File: src/rtl/pc_pkg.sv
// Shared types and constants for the program-counter unit.
package pc_pkg;

    typedef enum logic [1:0] {
        BOOT   = 2'd0,
        RUN    = 2'd1,
        HALTED = 2'd2
    } pc_state_t;

    localparam logic [31:0] DEF_RESET_ADDR = 32'h0000_0000;
    localparam logic [31:0] DEF_EXC_VECTOR = 32'h0000_0080;

    localparam int OFFSET_WIDTH = 16;
    localparam int INDEX_WIDTH  = 26;

endpackage

File: src/rtl/pc_next_sel.sv
// Next-PC priority mux: exception, misaligned JR trap, JR, J/JAL, branch, sequential.
module pc_next_sel
    import pc_pkg::*;
#(
    parameter int                    ADDR_WIDTH = 32,
    parameter logic [ADDR_WIDTH-1:0] EXC_VECTOR = ADDR_WIDTH'(DEF_EXC_VECTOR)
) (
    input  logic [ADDR_WIDTH-1:0]   i_pc,
    input  logic                    i_exception,
    input  logic                    i_jump_reg,
    input  logic [ADDR_WIDTH-1:0]   i_jr_addr,
    input  logic                    i_jump,
    input  logic [INDEX_WIDTH-1:0]  i_jump_index,
    input  logic                    i_branch_taken,
    input  logic [OFFSET_WIDTH-1:0] i_branch_offset,
    output logic [ADDR_WIDTH-1:0]   o_pc_plus4,
    output logic [ADDR_WIDTH-1:0]   o_next_pc,
    output logic                    o_take_trap,
    output logic                    o_misalign
);

    logic [ADDR_WIDTH-1:0] w_pc_plus4;
    logic [ADDR_WIDTH-1:0] w_branch_bytes;
    logic [ADDR_WIDTH-1:0] w_jump_target;
    logic                  w_jr_misaligned;

    // The word offset is sign-extended and scaled to bytes in one concatenation.
    assign w_pc_plus4      = i_pc + ADDR_WIDTH'(4);
    assign w_branch_bytes  = {{(ADDR_WIDTH-OFFSET_WIDTH-2){i_branch_offset[OFFSET_WIDTH-1]}},
                              i_branch_offset, 2'b00};
    assign w_jump_target   = {w_pc_plus4[ADDR_WIDTH-1:28], i_jump_index, 2'b00};
    assign w_jr_misaligned = i_jump_reg && (i_jr_addr[1:0] != 2'b00);
    assign o_pc_plus4      = w_pc_plus4;

    // Strict priority selection; simultaneous selects are legal and resolve here.
    always_comb begin
        o_next_pc   = w_pc_plus4;
        o_take_trap = 1'b0;
        o_misalign  = 1'b0;
        if (i_exception) begin
            o_next_pc   = EXC_VECTOR;
            o_take_trap = 1'b1;
        end else if (w_jr_misaligned) begin
            o_next_pc   = EXC_VECTOR;
            o_take_trap = 1'b1;
            o_misalign  = 1'b1;
        end else if (i_jump_reg) begin
            o_next_pc = i_jr_addr;
        end else if (i_jump) begin
            o_next_pc = w_jump_target;
        end else if (i_branch_taken) begin
            o_next_pc = w_pc_plus4 + w_branch_bytes;
        end
    end

endmodule

File: src/rtl/pc_unit.sv
// Program-counter unit: BOOT/RUN/HALTED control around the registered fetch address.
module pc_unit
    import pc_pkg::*;
#(
    parameter int                    ADDR_WIDTH = 32,
    parameter logic [ADDR_WIDTH-1:0] RESET_ADDR = ADDR_WIDTH'(DEF_RESET_ADDR),
    parameter logic [ADDR_WIDTH-1:0] EXC_VECTOR = ADDR_WIDTH'(DEF_EXC_VECTOR)
) (
    input  logic                    clock,
    input  logic                    reset_n,
    input  logic                    stall,
    input  logic                    halt,
    input  logic                    resume,
    input  logic                    branch_taken,
    input  logic [OFFSET_WIDTH-1:0] branch_offset,
    input  logic                    jump,
    input  logic [INDEX_WIDTH-1:0]  jump_index,
    input  logic                    jump_reg,
    input  logic [ADDR_WIDTH-1:0]   jr_addr,
    input  logic                    exception,
    output logic [ADDR_WIDTH-1:0]   pc,
    output logic [ADDR_WIDTH-1:0]   pc_plus4,
    output logic                    pc_valid,
    output logic [ADDR_WIDTH-1:0]   epc,
    output logic                    misaligned
);

    pc_state_t             r_state;
    pc_state_t             w_state_next;
    logic [ADDR_WIDTH-1:0] r_pc;
    logic [ADDR_WIDTH-1:0] r_epc;
    logic                  r_valid;
    logic                  r_misaligned;
    logic [ADDR_WIDTH-1:0] w_pc_next;
    logic [ADDR_WIDTH-1:0] w_epc_next;
    logic                  w_valid_next;
    logic                  w_misaligned_next;
    logic [ADDR_WIDTH-1:0] w_sel_pc;
    logic                  w_take_trap;
    logic                  w_misalign;

    pc_next_sel #(
        .ADDR_WIDTH (ADDR_WIDTH),
        .EXC_VECTOR (EXC_VECTOR)
    ) u_next_sel (
        .i_pc            (r_pc),
        .i_exception     (exception),
        .i_jump_reg      (jump_reg),
        .i_jr_addr       (jr_addr),
        .i_jump          (jump),
        .i_jump_index    (jump_index),
        .i_branch_taken  (branch_taken),
        .i_branch_offset (branch_offset),
        .o_pc_plus4      (pc_plus4),
        .o_next_pc       (w_sel_pc),
        .o_take_trap     (w_take_trap),
        .o_misalign      (w_misalign)
    );

    // State register; reset always returns to BOOT.
    always_ff @(posedge clock or negedge reset_n) begin
        if (!reset_n) begin
            r_state <= BOOT;
        end else begin
            r_state <= w_state_next;
        end
    end

    // Next-state and next-register logic; exception outranks halt, halt outranks stall.
    always_comb begin
        w_state_next      = r_state;
        w_pc_next         = r_pc;
        w_epc_next        = r_epc;
        w_valid_next      = r_valid;
        w_misaligned_next = 1'b0;
        case (r_state)
            BOOT: begin
                w_state_next = RUN;
                w_pc_next    = RESET_ADDR;
                w_valid_next = 1'b1;
            end
            RUN: begin
                if (exception) begin
                    w_pc_next  = w_sel_pc;
                    w_epc_next = r_pc;
                end else if (halt) begin
                    w_state_next = HALTED;
                    w_valid_next = 1'b0;
                end else if (!stall) begin
                    w_pc_next = w_sel_pc;
                    if (w_take_trap) begin
                        w_epc_next        = r_pc;
                        w_misaligned_next = w_misalign;
                    end
                end
            end
            HALTED: begin
                if (exception) begin
                    w_state_next = RUN;
                    w_pc_next    = EXC_VECTOR;
                    w_epc_next   = r_pc;
                    w_valid_next = 1'b1;
                end else if (resume) begin
                    w_state_next = RUN;
                    w_valid_next = 1'b1;
                end
            end
            default: begin
                w_state_next = BOOT;
                w_pc_next    = RESET_ADDR;
                w_valid_next = 1'b0;
            end
        endcase
    end

    // Datapath registers: fetch address, trap PC, valid flag and the misalignment pulse.
    always_ff @(posedge clock or negedge reset_n) begin
        if (!reset_n) begin
            r_pc         <= RESET_ADDR;
            r_epc        <= '0;
            r_valid      <= 1'b0;
            r_misaligned <= 1'b0;
        end else begin
            r_pc         <= w_pc_next;
            r_epc        <= w_epc_next;
            r_valid      <= w_valid_next;
            r_misaligned <= w_misaligned_next;
        end
    end

    assign pc         = r_pc;
    assign epc        = r_epc;
    assign pc_valid   = r_valid;
    assign misaligned = r_misaligned;

endmodule

File: config.mk
export PLATFORM = asap7
export DESIGN_NAME = pc_unit
export DESIGN_NICKNAME = d
export VERILOG_FILES = /design/src/rtl/pc_pkg.sv /design/src/rtl/pc_next_sel.sv /design/src/rtl/pc_unit.sv
export SDC_FILE = /design/constraint.sdc
export NUM_CORES = 1
export LEC_CHECK = 0
export ABC_AREA = 0
export BUFFER_PORTS_ARGS = -buffer_cell BUFx2_ASAP7_75t_R
export CAP_MARGIN = 30
export CORE_MARGIN = 0.5
export CORE_UTILIZATION = 30
export CORNER = TC
export CTS_CLUSTER_SIZE = 24
export DETAILED_ROUTE_END_ITERATION = 12
export SYNTH_ARGS = -nofsm -noshare
export SYNTH_HDL_FRONTEND = slang
export SYNTH_SLANG_ARGS = --single-unit
export TNS_END_PERCENT = 30
File: constraint.sdc
# times in ps, capacitances in fF
create_clock -name clock -period 549 [get_ports clock]
set_clock_uncertainty 5 [all_clocks]
set_input_delay 109.8 -clock clock [delete_from_list [all_inputs] [get_ports clock]]
set_output_delay 109.8 -clock clock [all_outputs]
set_load 0.5 [all_outputs]
==> results of run 1 <==
-- routing by layer --
layer	up-vias	wire, um	global-route usage [%]
M3	570	1450	19.8
M1	3335	-	-
M5	2	118	2.77
M2	4895	1180	22.9
M7	-	0	0
M6	0	0	0
M4	129	262	2.43
-- critical path: cells and delay by family, from the launching register on --
| kind | cells | cell delay (ps) |
|---|---|---|
| AO/OA/AOI/OAI | 6 | 187 |
| XOR/XNOR | 1 | 43 |
| adder cells (fa/ha/maj) | 2 | 75 |
| buffers and inverters | 1 | 9 |
| flip-flops | 1 | 73 |
| AND/OR/NAND/NOR | 5 | 144 |
-- cell usage after synthesis (2+ instances only) --
| master | count |
|---|---|
| DFFASRHQNx1 | 63 |
| XNOR2x2 | 54 |
| OR2x2 | 26 |
| MAJx2 | 3 |
| OA222x2 | 2 |
| NOR3x1 | 4 |
| NAND2x1 | 66 |
| AO31x2 | 2 |
| OR3x1 | 36 |
| XNOR2x1 | 6 |
| NAND3x1 | 5 |
| OR4x1 | 15 |
| AOI221x1 | 4 |
| OAI21x1 | 23 |
| AND3x1 | 33 |
| AO21x1 | 74 |
| FAx1 | 2 |
| AO22x1 | 13 |
| AO32x1 | 23 |
| OA211x2 | 23 |
| AND2x2 | 48 |
| XOR2x2 | 9 |
| INVx1 | 97 |
| AO221x1 | 4 |
| OR5x1 | 8 |
| OAI22x1 | 6 |
| BUFx3 | 7 |
| AOI211x1 | 2 |
| AOI21x1 | 14 |
| AND4x1 | 11 |
| NOR2x1 | 19 |
| OA21x2 | 57 |
| AND5x1 | 3 |
| BUFx2 | 56 |
| INVx2 | 5 |
-- area by class of cell --
cell class                      count  share of cell area [%]
Inverter                          104                    3.86
Clock buffer                       15                    1.47
Multi-Input combinational cell    605                    53.6
Tap cell                          134                    3.16
Tie cell                           69                    2.44
Clock inverter                      1                  0.0707
Timing Repair Buffer              251                    16.1
Sequential cell                    63                    19.3
-- state kept, by name, summed over array words and instances (netlist names) --
name	flops
epc	30
r_state	1
pc_valid	1
pc	30
misaligned	1
-- power groups by stage --
stage	Clock (mW)	Sequential, mW	Combinational, mW
floorplan	0	0.164	0.232
global placement	0	0.167	0.321
detailed placement	0	0.167	0.323
CTS	0.117	0.164	0.325
global route	0.122	0.166	0.343
finish	0.116	0.164	0.326
-- cell families after synthesis --
group	Yosys count	synth area share [%]
adder cells (fa/ha/maj)	5	0.806
buffers and inverters	169	9.70
flip-flops	63	24.0
AO/OA/AOI/OAI	252	28.1
AND/OR/NAND/NOR	278	26.1
XOR/XNOR	69	11.2
other	2	0.0879
-- through the flow --
step | TNS [ps] | std cells | power (mW)
after global routing | -146 | 1242 | 0.631
after global placement | -153 | 1210 | 0.488
final | -15.1 | 1242 | 0.606
after floorplan | -15.0 | 905 | 0.396
after CTS | -15.5 | 1233 | 0.607
after detailed placement | -246 | 1211 | 0.490
-- final timing paths --
| kind | startpoint | endpoint | slack [ps] |
|---|---|---|---|
| worst max-delay path | pc[2] | pc[31] | -6 |
| worst min-delay path | jr_addr[18] | pc[18] | 59 |
| worst max register to register | pc[2] | pc[31] | -6 |
| worst min register to register | pc[29] | epc[29] | 66 |
| max in group asynchronous | reset_n | epc[14] | 340 |
| min in group asynchronous | reset_n | epc[30] | 72 |
-- timing repair --
item	CTS	global route
resized for setup	3	7
pin swaps	7	25
setup buffers	6	8
cloned	0	1
endpoints found under the setup margin	14	21
==> impl_results.rst, run 1 <==
.. list-table::
   :header-rows: 1

   * - Metric
     - Value
   * - Maximum fanout along the worst path
     - 5
   * - TritonCTS Sinks
     - 63
   * - Wire length of the first global-routing pass
     - 4440 um
   * - Clock slew at reported path FFs
     - 23 ps
   * - Storage element area
     - 23.9 um2
   * - Final wirelength
     - 3010 um
   * - Number of global-route vias before repair
     - 8,167
   * - Fraction of layout instances using a drive strength above 1
     - 46.6%
   * - Core box area
     - 328 um2
   * - Crit path setup slack, layout
     - -5.73 ps
   * - Final setup viols
     - 3
   * - Delay of the slowest cell on the worst path
     - 73 ps
   * - Worst Setup End Kind
     - flop
   * - Cell count of the worst reg-to-reg path
     - 15
   * - Arrival time reported for the critical path endpoint
     - 600 ps
   * - Minimum clock period after layout
     - 555 ps
   * - Clock network latency to the later pin of the worst-skew pair
     - 67 ps
   * - Startpoint type of the worst setup path
     - flop
   * - Internal
     - 0.379 mW
   * - Nets
     - 1,188
   * - Clock share of power
     - 19.1%
   * - TritonCTS clock tree
     - built
   * - Maximum buffer depth of the clock tree
     - 2
   * - Most frequently used flop master after synthesis
     - DFFASRHQNx1
   * - Hold bufs inserted after CTS
     - 0
   * - Chip Width
     - 19.2 um
   * - # Max-Cap Violations
     - 0
   * - Total iterations of the first detailed-routing run
     - 4
   * - Top library cells by usage in the layout, fill and taps aside
     - 176 x BUFx2, 94 x INVx1, 73 x AO21x1
   * - Boundary Pins
     - 181
   * - Number of antenna repair diodes
     - 0
   * - Final Util
     - 37.7%
   * - Detailed placer's ending HPWL
     - 2320 um
   * - Number of storage elements in the synthesis netlist
     - 63
   * - Number of design-rule violations left by the first detailed-router iteration
     - 200
   * - Violations in the final reports
     - setup timing
   * - Post-DR vias/cell
     - 7.19
   * - Routed length per placed instance
     - 2.42 um
   * - Post-layout instance area
     - 124 um2
   * - Synthesized area
     - 99.6 um2
   * - Fraction of power spent switching nets
     - 37.3%
   * - P&R area growth vs syn
     - 24.2%
   * - Start-to-end type of the worst setup path
     - flop to flop
   * - Max Freq
     - 1800 MHz
   * - CTS Root Cell
     - BUFx4
   * - Synth warn
     - 1
   * - H-tree lvl count
     - 3
   * - Instance area after placement
     - 120 um2
   * - Fraction of post-synthesis cell area in the top cell type by area
     - 24.0%
   * - Slew margin rel.
     - 36.0%
   * - Leakage power figure
     - 104 nW
   * - Reg power frac
     - 27.1%
   * - Input/output buffers
     - 174
   * - Initial standard-cell utilization of the core
     - 30.3%
   * - Switching power of the nets
     - 0.226 mW
   * - Final period util
     - 101%
   * - Pwr Density
     - 4900 nW/um2
   * - Mapped Cells
     - 838
   * - Fraction of the yosys area taken by sequential cells
     - 24.0%
   * - Syn Area/Cell
     - 0.119 um2
   * - Die height
     - 19.2 um
   * - Worst slack at placement
     - -31.2 ps
   * - Post-route ant nets
     - 0
   * - Drc violations
     - 0
   * - Most common cell after layout, fill and taps aside
     - BUFx2
   * - GRT Residual Overflow
     - 0
   * - Count of vias placed by the detailed router
     - 8,931
   * - Global Route Usage Sum
     - 9.85%
   * - Minimum hold slack
     - 58.8 ps
   * - Outcome
     - complete, but fails checks
   * - Tightest Pin Transition
     - 205 ps
   * - Library cell with the largest summed area after synthesis
     - DFFASRHQNx1
   * - Number of buffers created by CTS
     - 9
   * - Classification of the worst-slack hold path
     - primary input to flop
   * - Cell types with the largest area share after synthesis
     - DFFASRHQNx1 24%, XNOR2x2 8.7%, AO21x1 6.5%
   * - Total count of hold-check failures in the final report
     - 0
   * - Standard-cell row count
     - 67
   * - Count of distinct cell types in the synthesized netlist
     - 50
   * - Async set or reset register ratio after synthesis
     - 100%
   * - Ordered cell list for the critical path
     - XOR2x2 > INVx2 > FAx1 > FAx1 > OA211x2 > OR5x1 > AO22x2 > AO22x2 > AO211x2 > AO21x2 > AND3x1 > OA31x2 > OR4x1 > NAND2x1 > OR2x2
   * - Max rail drop VDD
     - 1.26 mV
   * - Final estimated routing congestion in global placement
     - 0.598
   * - Fill cells
     - 1,761
   * - Combinational cell fraction of total power
     - 53.8%
   * - Critical path required time
     - 594 ps
   * - Critical-path cell with the highest stage delay
     - DFFASRHQNx1
   * - Unrepaired setup endpoints after global routing
     - true
   * - Area occupied by multi-input gates
     - 66.3 um2
   * - Final slew viol count
     - 0
   * - Pin count of the biggest net entering global routing
     - 61
   * - Hold depth
     - 3
   * - Area of the die
     - 369 um2
No activity file was read; power rests on OpenSTA's default activity.
==> inputs of run 2 (changes only) <==
--- a/config.mk
+++ b/config.mk
@@ -5,7 +5,7 @@
 export SDC_FILE = /design/constraint.sdc
 export NUM_CORES = 1
 export LEC_CHECK = 0
-export ABC_AREA = 0
+export ABC_AREA = 1
 export BUFFER_PORTS_ARGS = -buffer_cell BUFx2_ASAP7_75t_R
 export CAP_MARGIN = 30
 export CORE_MARGIN = 0.5
==> run 2 against run 1 <==
Compared with the run above:
- sequential share of layout area down 0.93 points
- clock power shrank 10%
- the run now ends clean
- flip-flop and latch count stayed put
- critical path type is now flop to output pin
- clock-buffer cell count shrank 1
- wire length is 1.2% higher
- critical endpoint is now pc_plus4[31]
- register-to-register slack better by 36 ps
- die area grew 10%
- via count grew 3.6%
- largest cell class unchanged
- critical path depth down 6
- cell area increased by 5.1%
==> impl_results.rst, run 2 <==
.. list-table::
   :header-rows: 1

   * - Metric
     - Value
   * - Tightest Pin Transition
     - 227 ps
   * - Delay of the slowest cell on the worst path
     - 83 ps
   * - Post-CTS setup buffer count
     - 0
   * - Worst Setup End Kind
     - output pin
   * - Fraction of post-synthesis cell area in the top cell type by area
     - 21.7%
   * - Number of antenna repair diodes
     - 0
   * - Syn Area/Cell
     - 0.112 um2
   * - Synth warn
     - 1
   * - Finished Layout Cells
     - 1,350
   * - Maximum fanout along the worst path
     - 7
   * - Total iterations of the first detailed-routing run
     - 4
   * - Startpoint type of the worst setup path
     - flop
   * - Switching power of the nets
     - 0.390 mW
   * - Number of buffers created by CTS
     - 9
   * - Final Util
     - 36.0%
   * - # Max-Cap Violations
     - 0
   * - TritonCTS clock tree
     - built
   * - Fraction of the yosys area taken by sequential cells
     - 21.7%
   * - Clock share of power
     - 12.5%
   * - Final wirelength
     - 3050 um
   * - Fraction of power spent switching nets
     - 46.9%
   * - H-tree lvl count
     - 3
   * - Core box area
     - 361 um2
   * - Capturing point of the worst reg2reg path
     - pc[23]
   * - Worst Setup SP
     - pc[8]
   * - Cell types with the largest area share after synthesis
     - DFFASRHQNx1 22%, NOR2x1 10%, NAND2x1 9.7%
   * - Final slew viol count
     - 0
   * - Slew margin rel.
     - 29.2%
   * - Detailed placer's ending HPWL
     - 2610 um
   * - Arrival time reported for the critical path endpoint
     - 417 ps
   * - Global Route Usage Sum
     - 9.01%
   * - Reg-to-reg setup timing slack
     - 31 ps
   * - Final estimated routing congestion in global placement
     - 0.601
   * - Hold bufs inserted after CTS
     - 0
   * - P&R area growth vs syn
     - 17.8%
   * - Fill cells
     - 1,900
   * - Most frequent cells after synthesis
     - 155 x INVx1, 130 x NOR2x1, 122 x NAND2x1, 86 x OAI21x1, 81 x AOI21x1
   * - Ordered cell list for the critical path
     - NOR2x1 > NAND2x1 > NOR2x2 > NAND2x2 > BUFx3 > NOR2x1 > NAND2x1 > XOR2x2 > BUFx2
   * - Library cell with the largest summed area after synthesis
     - DFFASRHQNx1
   * - Most frequently used cell type in the post-synthesis netlist
     - INVx1
   * - Clock slew at reported path FFs
     - 23 ps
   * - Wire length of the first global-routing pass
     - 4570 um
   * - Count of cells resized by post-cts repair
     - 0
   * - Final period util
     - 96.9%
   * - Post-route ant nets
     - 0
   * - Maximum buffer depth of the clock tree
     - 2
   * - Die height
     - 20.2 um
   * - Unrepaired setup endpoints after global routing
     - false
   * - Number of storage elements in the synthesis netlist
     - 63
   * - Chip Width
     - 20.2 um
   * - Number of design-rule violations left by the first detailed-router iteration
     - 189
   * - Start-to-end type of the worst setup path
     - flop to output pin
   * - Boundary Pins
     - 181
   * - Synthesized area
     - 110 um2
   * - Post-DR vias/cell
     - 6.85
   * - Placed Instances
     - 1,333
   * - GRT Residual Overflow
     - 0
   * - Reg power frac
     - 23.7%
   * - Most frequently used flop master after synthesis
     - DFFASRHQNx1
   * - Combinational cell fraction of total power
     - 63.9%
   * - Pwr Density
     - 6400 nW/um2
   * - Final setup viols
     - 0
   * - Final sum of negative setup slack
     - 0 ps
   * - Standard-cell row count
     - 70
   * - CTS Root Cell
     - BUFx4
   * - Clock network latency to the later pin of the worst-skew pair
     - 63 ps
   * - Cell count of the worst reg-to-reg path
     - 14
   * - Max rail drop VDD
     - 3.18 mV
   * - Outcome
     - completed
   * - Total count of hold-check failures in the final report
     - 0
   * - Worst hold path endpoint
     - pc[29]
   * - Top library cells by usage in the layout, fill and taps aside
     - 176 x BUFx2, 155 x INVx1, 130 x NOR2x1
   * - Minimum hold slack
     - 62.9 ps
   * - Mapped Cells
     - 982
   * - Min-Delay Startpoint
     - jr_addr[29]
   * - Leakage power figure
     - 99.9 nW
   * - Minimum clock period after layout
     - 532 ps
   * - Initial standard-cell utilization of the core
     - 30.5%
   * - Classification of the worst-slack hold path
     - primary input to flop
   * - Drc violations
     - 0
   * - Number of global-route vias before repair
     - 8,514
   * - Pin count of the biggest net entering global routing
     - 53
   * - Critical-path cell with the highest stage delay
     - DFFASRHQNx1
   * - Nets
     - 1,290
   * - Async set or reset register ratio after synthesis
     - 100%
   * - Input/output buffers
     - 174
   * - Hold depth
     - 3
   * - Max Freq
     - 1880 MHz
   * - Internal
     - 0.442 mW
   * - Routed length per placed instance
     - 2.26 um
   * - Pwr Total
     - 0.832 mW
   * - Count of vias placed by the detailed router
     - 9,250
   * - Worst R2R Start
     - pc[8]
   * - Area of the die
     - 407 um2
   * - Fraction of layout instances using a drive strength above 1
     - 29.8%
   * - TritonCTS Sinks
     - 63
   * - Most common cell after layout, fill and taps aside
     - BUFx2
   * - Critical path required time
     - 434 ps
   * - Count of distinct cell types in the synthesized netlist
     - 37
run 2: how the worst max path moves through the flow:
stage                         endpoint  depth (start not counted)  slack, ps
final                     pc_plus4[31]                          9         17
after global placement          pc[23]                         15         31
after floorplan                 pc[23]                         15         68
after detailed placement        pc[23]                         15         25
after CTS                 pc_plus4[31]                          9         14
after global routing      pc_plus4[31]                          9        0.8
run 2: cell type report:
class	count	area, um2	area share, %
clock inverters	2	0.146	0.112
repair buffers	194	14.6	11.2
well taps	140	4.08	3.14
tie cells	69	3.02	2.32
inverters	160	7.07	5.44
multi-input cells	708	75.5	58.1
flip-flops and latches	63	23.9	18.4
clock buffers	14	1.62	1.25
run 2: layer usage:
| metal | routed length [um] | global-route usage, % |
|---|---|---|
| M7 | 0 | 0 |
| M6 | 0 | 0 |
| M5 | 140 | 2.76 |
| M4 | 257 | 1.84 |
| M3 | 1430 | 17.8 |
| M2 | 1220 | 21.5 |
run 2: logic make-up after synthesis:
group	count (synthesis)	share of synthesized area (%)
compound gates	300	29.7
fa+ha+maj	4	0.608
simple gates	357	31.3
buf+inv	209	9.80
flops	63	21.7
xor+xnor	47	6.84
other cells	2	0.0793
run 2: critical path: cells and delay by family (launching register included):
family / cells / cell delay, ps
XOR/XNOR: 1 / 35
buffers and inverters: 2 / 50
flip-flops: 1 / 83
AND/OR/NAND/NOR: 6 / 182
run 2: through the flow:
step | instance area [um2] | setup slack [ps]
2_1_floorplan | 113 | 67.7
3_3_place_gp | 128 | 31.0
3_5_place_dp | 128 | 24.9
4_1_cts | 130 | 14.1
5_1_grt | 130 | 0.810
6_report | 130 | 17.1
run 2: power groups by stage:
stage / Clock, mW / Combinational (mW) / Sequential, mW
after global routing: 0.110 / 0.560 / 0.199
after CTS: 0.105 / 0.534 / 0.197
after global placement: 0 / 0.531 / 0.199
after floorplan: 0 / 0.420 / 0.188
final: 0.104 / 0.531 / 0.197
after detailed placement: 0 / 0.533 / 0.200
==> inputs of run 3 (changes only) <==
--- a/config.mk
+++ b/config.mk
@@ -11,6 +11,7 @@
 export CORE_MARGIN = 0.5
 export CORE_UTILIZATION = 30
 export CORNER = TC
+export CTS_BUF_LIST = BUFx16f_ASAP7_75t_R
 export CTS_CLUSTER_SIZE = 24
 export DETAILED_ROUTE_END_ITERATION = 12
 export SYNTH_ARGS = -nofsm -noshare
==> run 3 against run 2 <==
Compared with the run above:
- combinational power is essentially flat
- sequential share of layout area shrank 0.20 points
- clock-buffer cell count shrank 5
- critical endpoint is now pc[23]
- first-iteration DRC count shrank 12%
- via count grew 0.36%
- largest power group unchanged
- global-route usage is essentially flat
- flip-flop and latch count is the same
- highest routed layer unchanged
==> impl_results.rst, run 3 (same netlist as run 2, synthesis figures left out) <==
.. list-table::
   :header-rows: 1

   * - Metric
     - Value
   * - Slew margin rel.
     - 28.5%
   * - Maximum fanout along the worst path
     - 8
   * - Minimum clock period after layout
     - 525 ps
   * - Arrival time reported for the critical path endpoint
     - 547 ps
   * - Number of buffers created by CTS
     - 9
   * - Leakage power figure
     - 103 nW
   * - Initial standard-cell utilization of the core
     - 30.5%
   * - Wire length of the first global-routing pass
     - 4570 um
   * - Boundary Pins
     - 181
   * - Count of cells resized by post-cts repair
     - 0
   * - Number of design-rule violations left by the first detailed-router iteration
     - 167
   * - Max Freq
     - 1900 MHz
   * - Nets
     - 1,289
   * - Reg-to-reg setup timing slack
     - 24 ps
   * - P&R area growth vs syn
     - 19.1%
   * - Pwr Total
     - 0.907 mW
   * - Total iterations of the first detailed-routing run
     - 4
   * - CTS Root Cell
     - BUFx16f
   * - Max rail drop VDD
     - 3.42 mV
   * - Critical path required time
     - 571 ps
   * - Post-route ant nets
     - 0
   * - Delay of the slowest cell on the worst path
     - 77 ps
   * - Pin count of the biggest net entering global routing
     - 53
   * - Number of antenna repair diodes
     - 0
   * - Pwr Density
     - 6900 nW/um2
   * - Core box area
     - 361 um2
   * - Startpoint type of the worst setup path
     - flop
   * - Most common cell after layout, fill and taps aside
     - BUFx2
   * - Hold depth
     - 2
   * - Tightest Pin Transition
     - 229 ps
   * - Standard-cell row count
     - 70
   * - Sum of M4 wire segment lengths after detailed routing
     - 266 um
   * - Clock network latency to the later pin of the worst-skew pair
     - 48 ps
   * - Total count of hold-check failures in the final report
     - 0
   * - Post-DR vias/cell
     - 6.88
   * - Routed length per placed instance
     - 2.26 um
   * - Chip Width
     - 20.2 um
   * - Final Util
     - 36.4%
   * - M3 wire length
     - 1430 um
   * - Final period util
     - 95.6%
   * - TritonCTS clock tree
     - built
   * - Classification of the worst-slack hold path
     - flop to flop
   * - # Max-Cap Violations
     - 0
   * - Die height
     - 20.2 um
   * - Final sum of negative setup slack
     - 0 ps
   * - Post-layout instance area
     - 131 um2
   * - Final slew viol count
     - 0
   * - Maximum buffer depth of the clock tree
     - 2
   * - Input/output buffers
     - 174
   * - Drc violations
     - 0
   * - Critical-path cell with the highest stage delay
     - DFFASRHQNx1
   * - Most used cell along the critical path
     - NOR2x1
   * - Hold bufs inserted after CTS
     - 0
   * - Fraction of layout instances using a drive strength above 1
     - 29.6%
   * - Final setup viols
     - 0
   * - Highest routed layer
     - M5
   * - Detailed placer's ending HPWL
     - 2610 um
   * - Area of the die
     - 407 um2
   * - M2 Wirelength
     - 1210 um
   * - Ordered cell list for the critical path
     - NOR2x2 > NAND2x2 > NOR2x1 > NAND2x2 > NOR2x1 > INVx1 > AOI21x1 > NOR2x1 > NOR2x1 > NAND2x1 > OAI21x1 > NOR2x1 > XOR2x2 > OA211x2 > OAI21x1
   * - Top library cells by usage in the layout, fill and taps aside
     - 174 x BUFx2, 157 x INVx1, 130 x NOR2x1
   * - Clock slew at reported path FFs
     - 10 ps
   * - Outcome
     - completed
   * - Post-CTS setup buffer count
     - 0
   * - Final estimated routing congestion in global placement
     - 0.601
   * - Final wirelength
     - 3050 um
   * - Worst Setup End Kind
     - flop
   * - H-tree lvl count
     - 3
   * - GRT Residual Overflow
     - 0
   * - Minimum hold slack
     - 64.8 ps
   * - TritonCTS Sinks
     - 63
   * - Start-to-end type of the worst setup path
     - flop to flop
   * - Global Route Usage Sum
     - 8.99%
   * - Cell count of the worst reg-to-reg path
     - 15
   * - Instance area after placement
     - 128 um2
   * - Number of global-route vias before repair
     - 8,510
   * - Unrepaired setup endpoints after global routing
     - false
   * - Count of vias placed by the detailed router
     - 9,283
[run 3: cell types whose count changed in the layout (fill, tap and decap cells not counted), sizes merged]
cell	delta
INV	+5
BUF	-6
[run 3: report_power, final]
part           switching (mW)  leakage, nW  total [mW]  internal, mW
sequential             0.0324         9.28       0.198         0.166
combinational           0.307         88.3       0.530         0.223
clock                  0.0629         4.96       0.178         0.115
[run 3: worst paths after layout]
kind / start / endpoint
worst max register to register: pc[3] / pc[23]
max in group asynchronous: reset_n / pc[11]
min in group asynchronous: reset_n / misaligned
worst min register to register: epc[10] / epc[10]
worst max-delay path: pc[3] / pc[23]
worst min-delay path: epc[10] / epc[10]
[run 3: through the flow]
step / setup WS [ps] / std cells
after floorplan: 67.7 / 1049
after global placement: 31.0 / 1333
after detailed placement: 24.9 / 1333
after CTS: 29.0 / 1349
after global routing: 3.80 / 1349
final: 24.0 / 1349
[run 3: area by class of cell]
cell class                      count  area (um2)
Fill cell                        1899         230
Multi-Input combinational cell    708        75.5
Sequential cell                    63        23.9
Timing Repair Buffer              193        14.5
Inverter                          160        7.07
Tap cell                          140        4.08
Tie cell                           69        3.02
Clock buffer                        9        2.89
Clock inverter                      7       0.408
[run 3: layer usage]
| layer | track usage [%] | up-vias |
|---|---|---|
| M7 | 0 | - |
| M1 | - | 3503 |
| M6 | 0 | 0 |
| M4 | 1.72 | 147 |
| M3 | 17.8 | 569 |
| M5 | 2.82 | 0 |
| M2 | 21.5 | 5064 |
[run 3: critical path, delay by kind of cell, from the launching register on]
family,cells,cell delay (ps)
and+or+nand+nor,9,287
AOI/OAI and AO/OA,4,81
DFF,1,76
xor gates and xnor gates,1,28
buffers and inverters,1,20
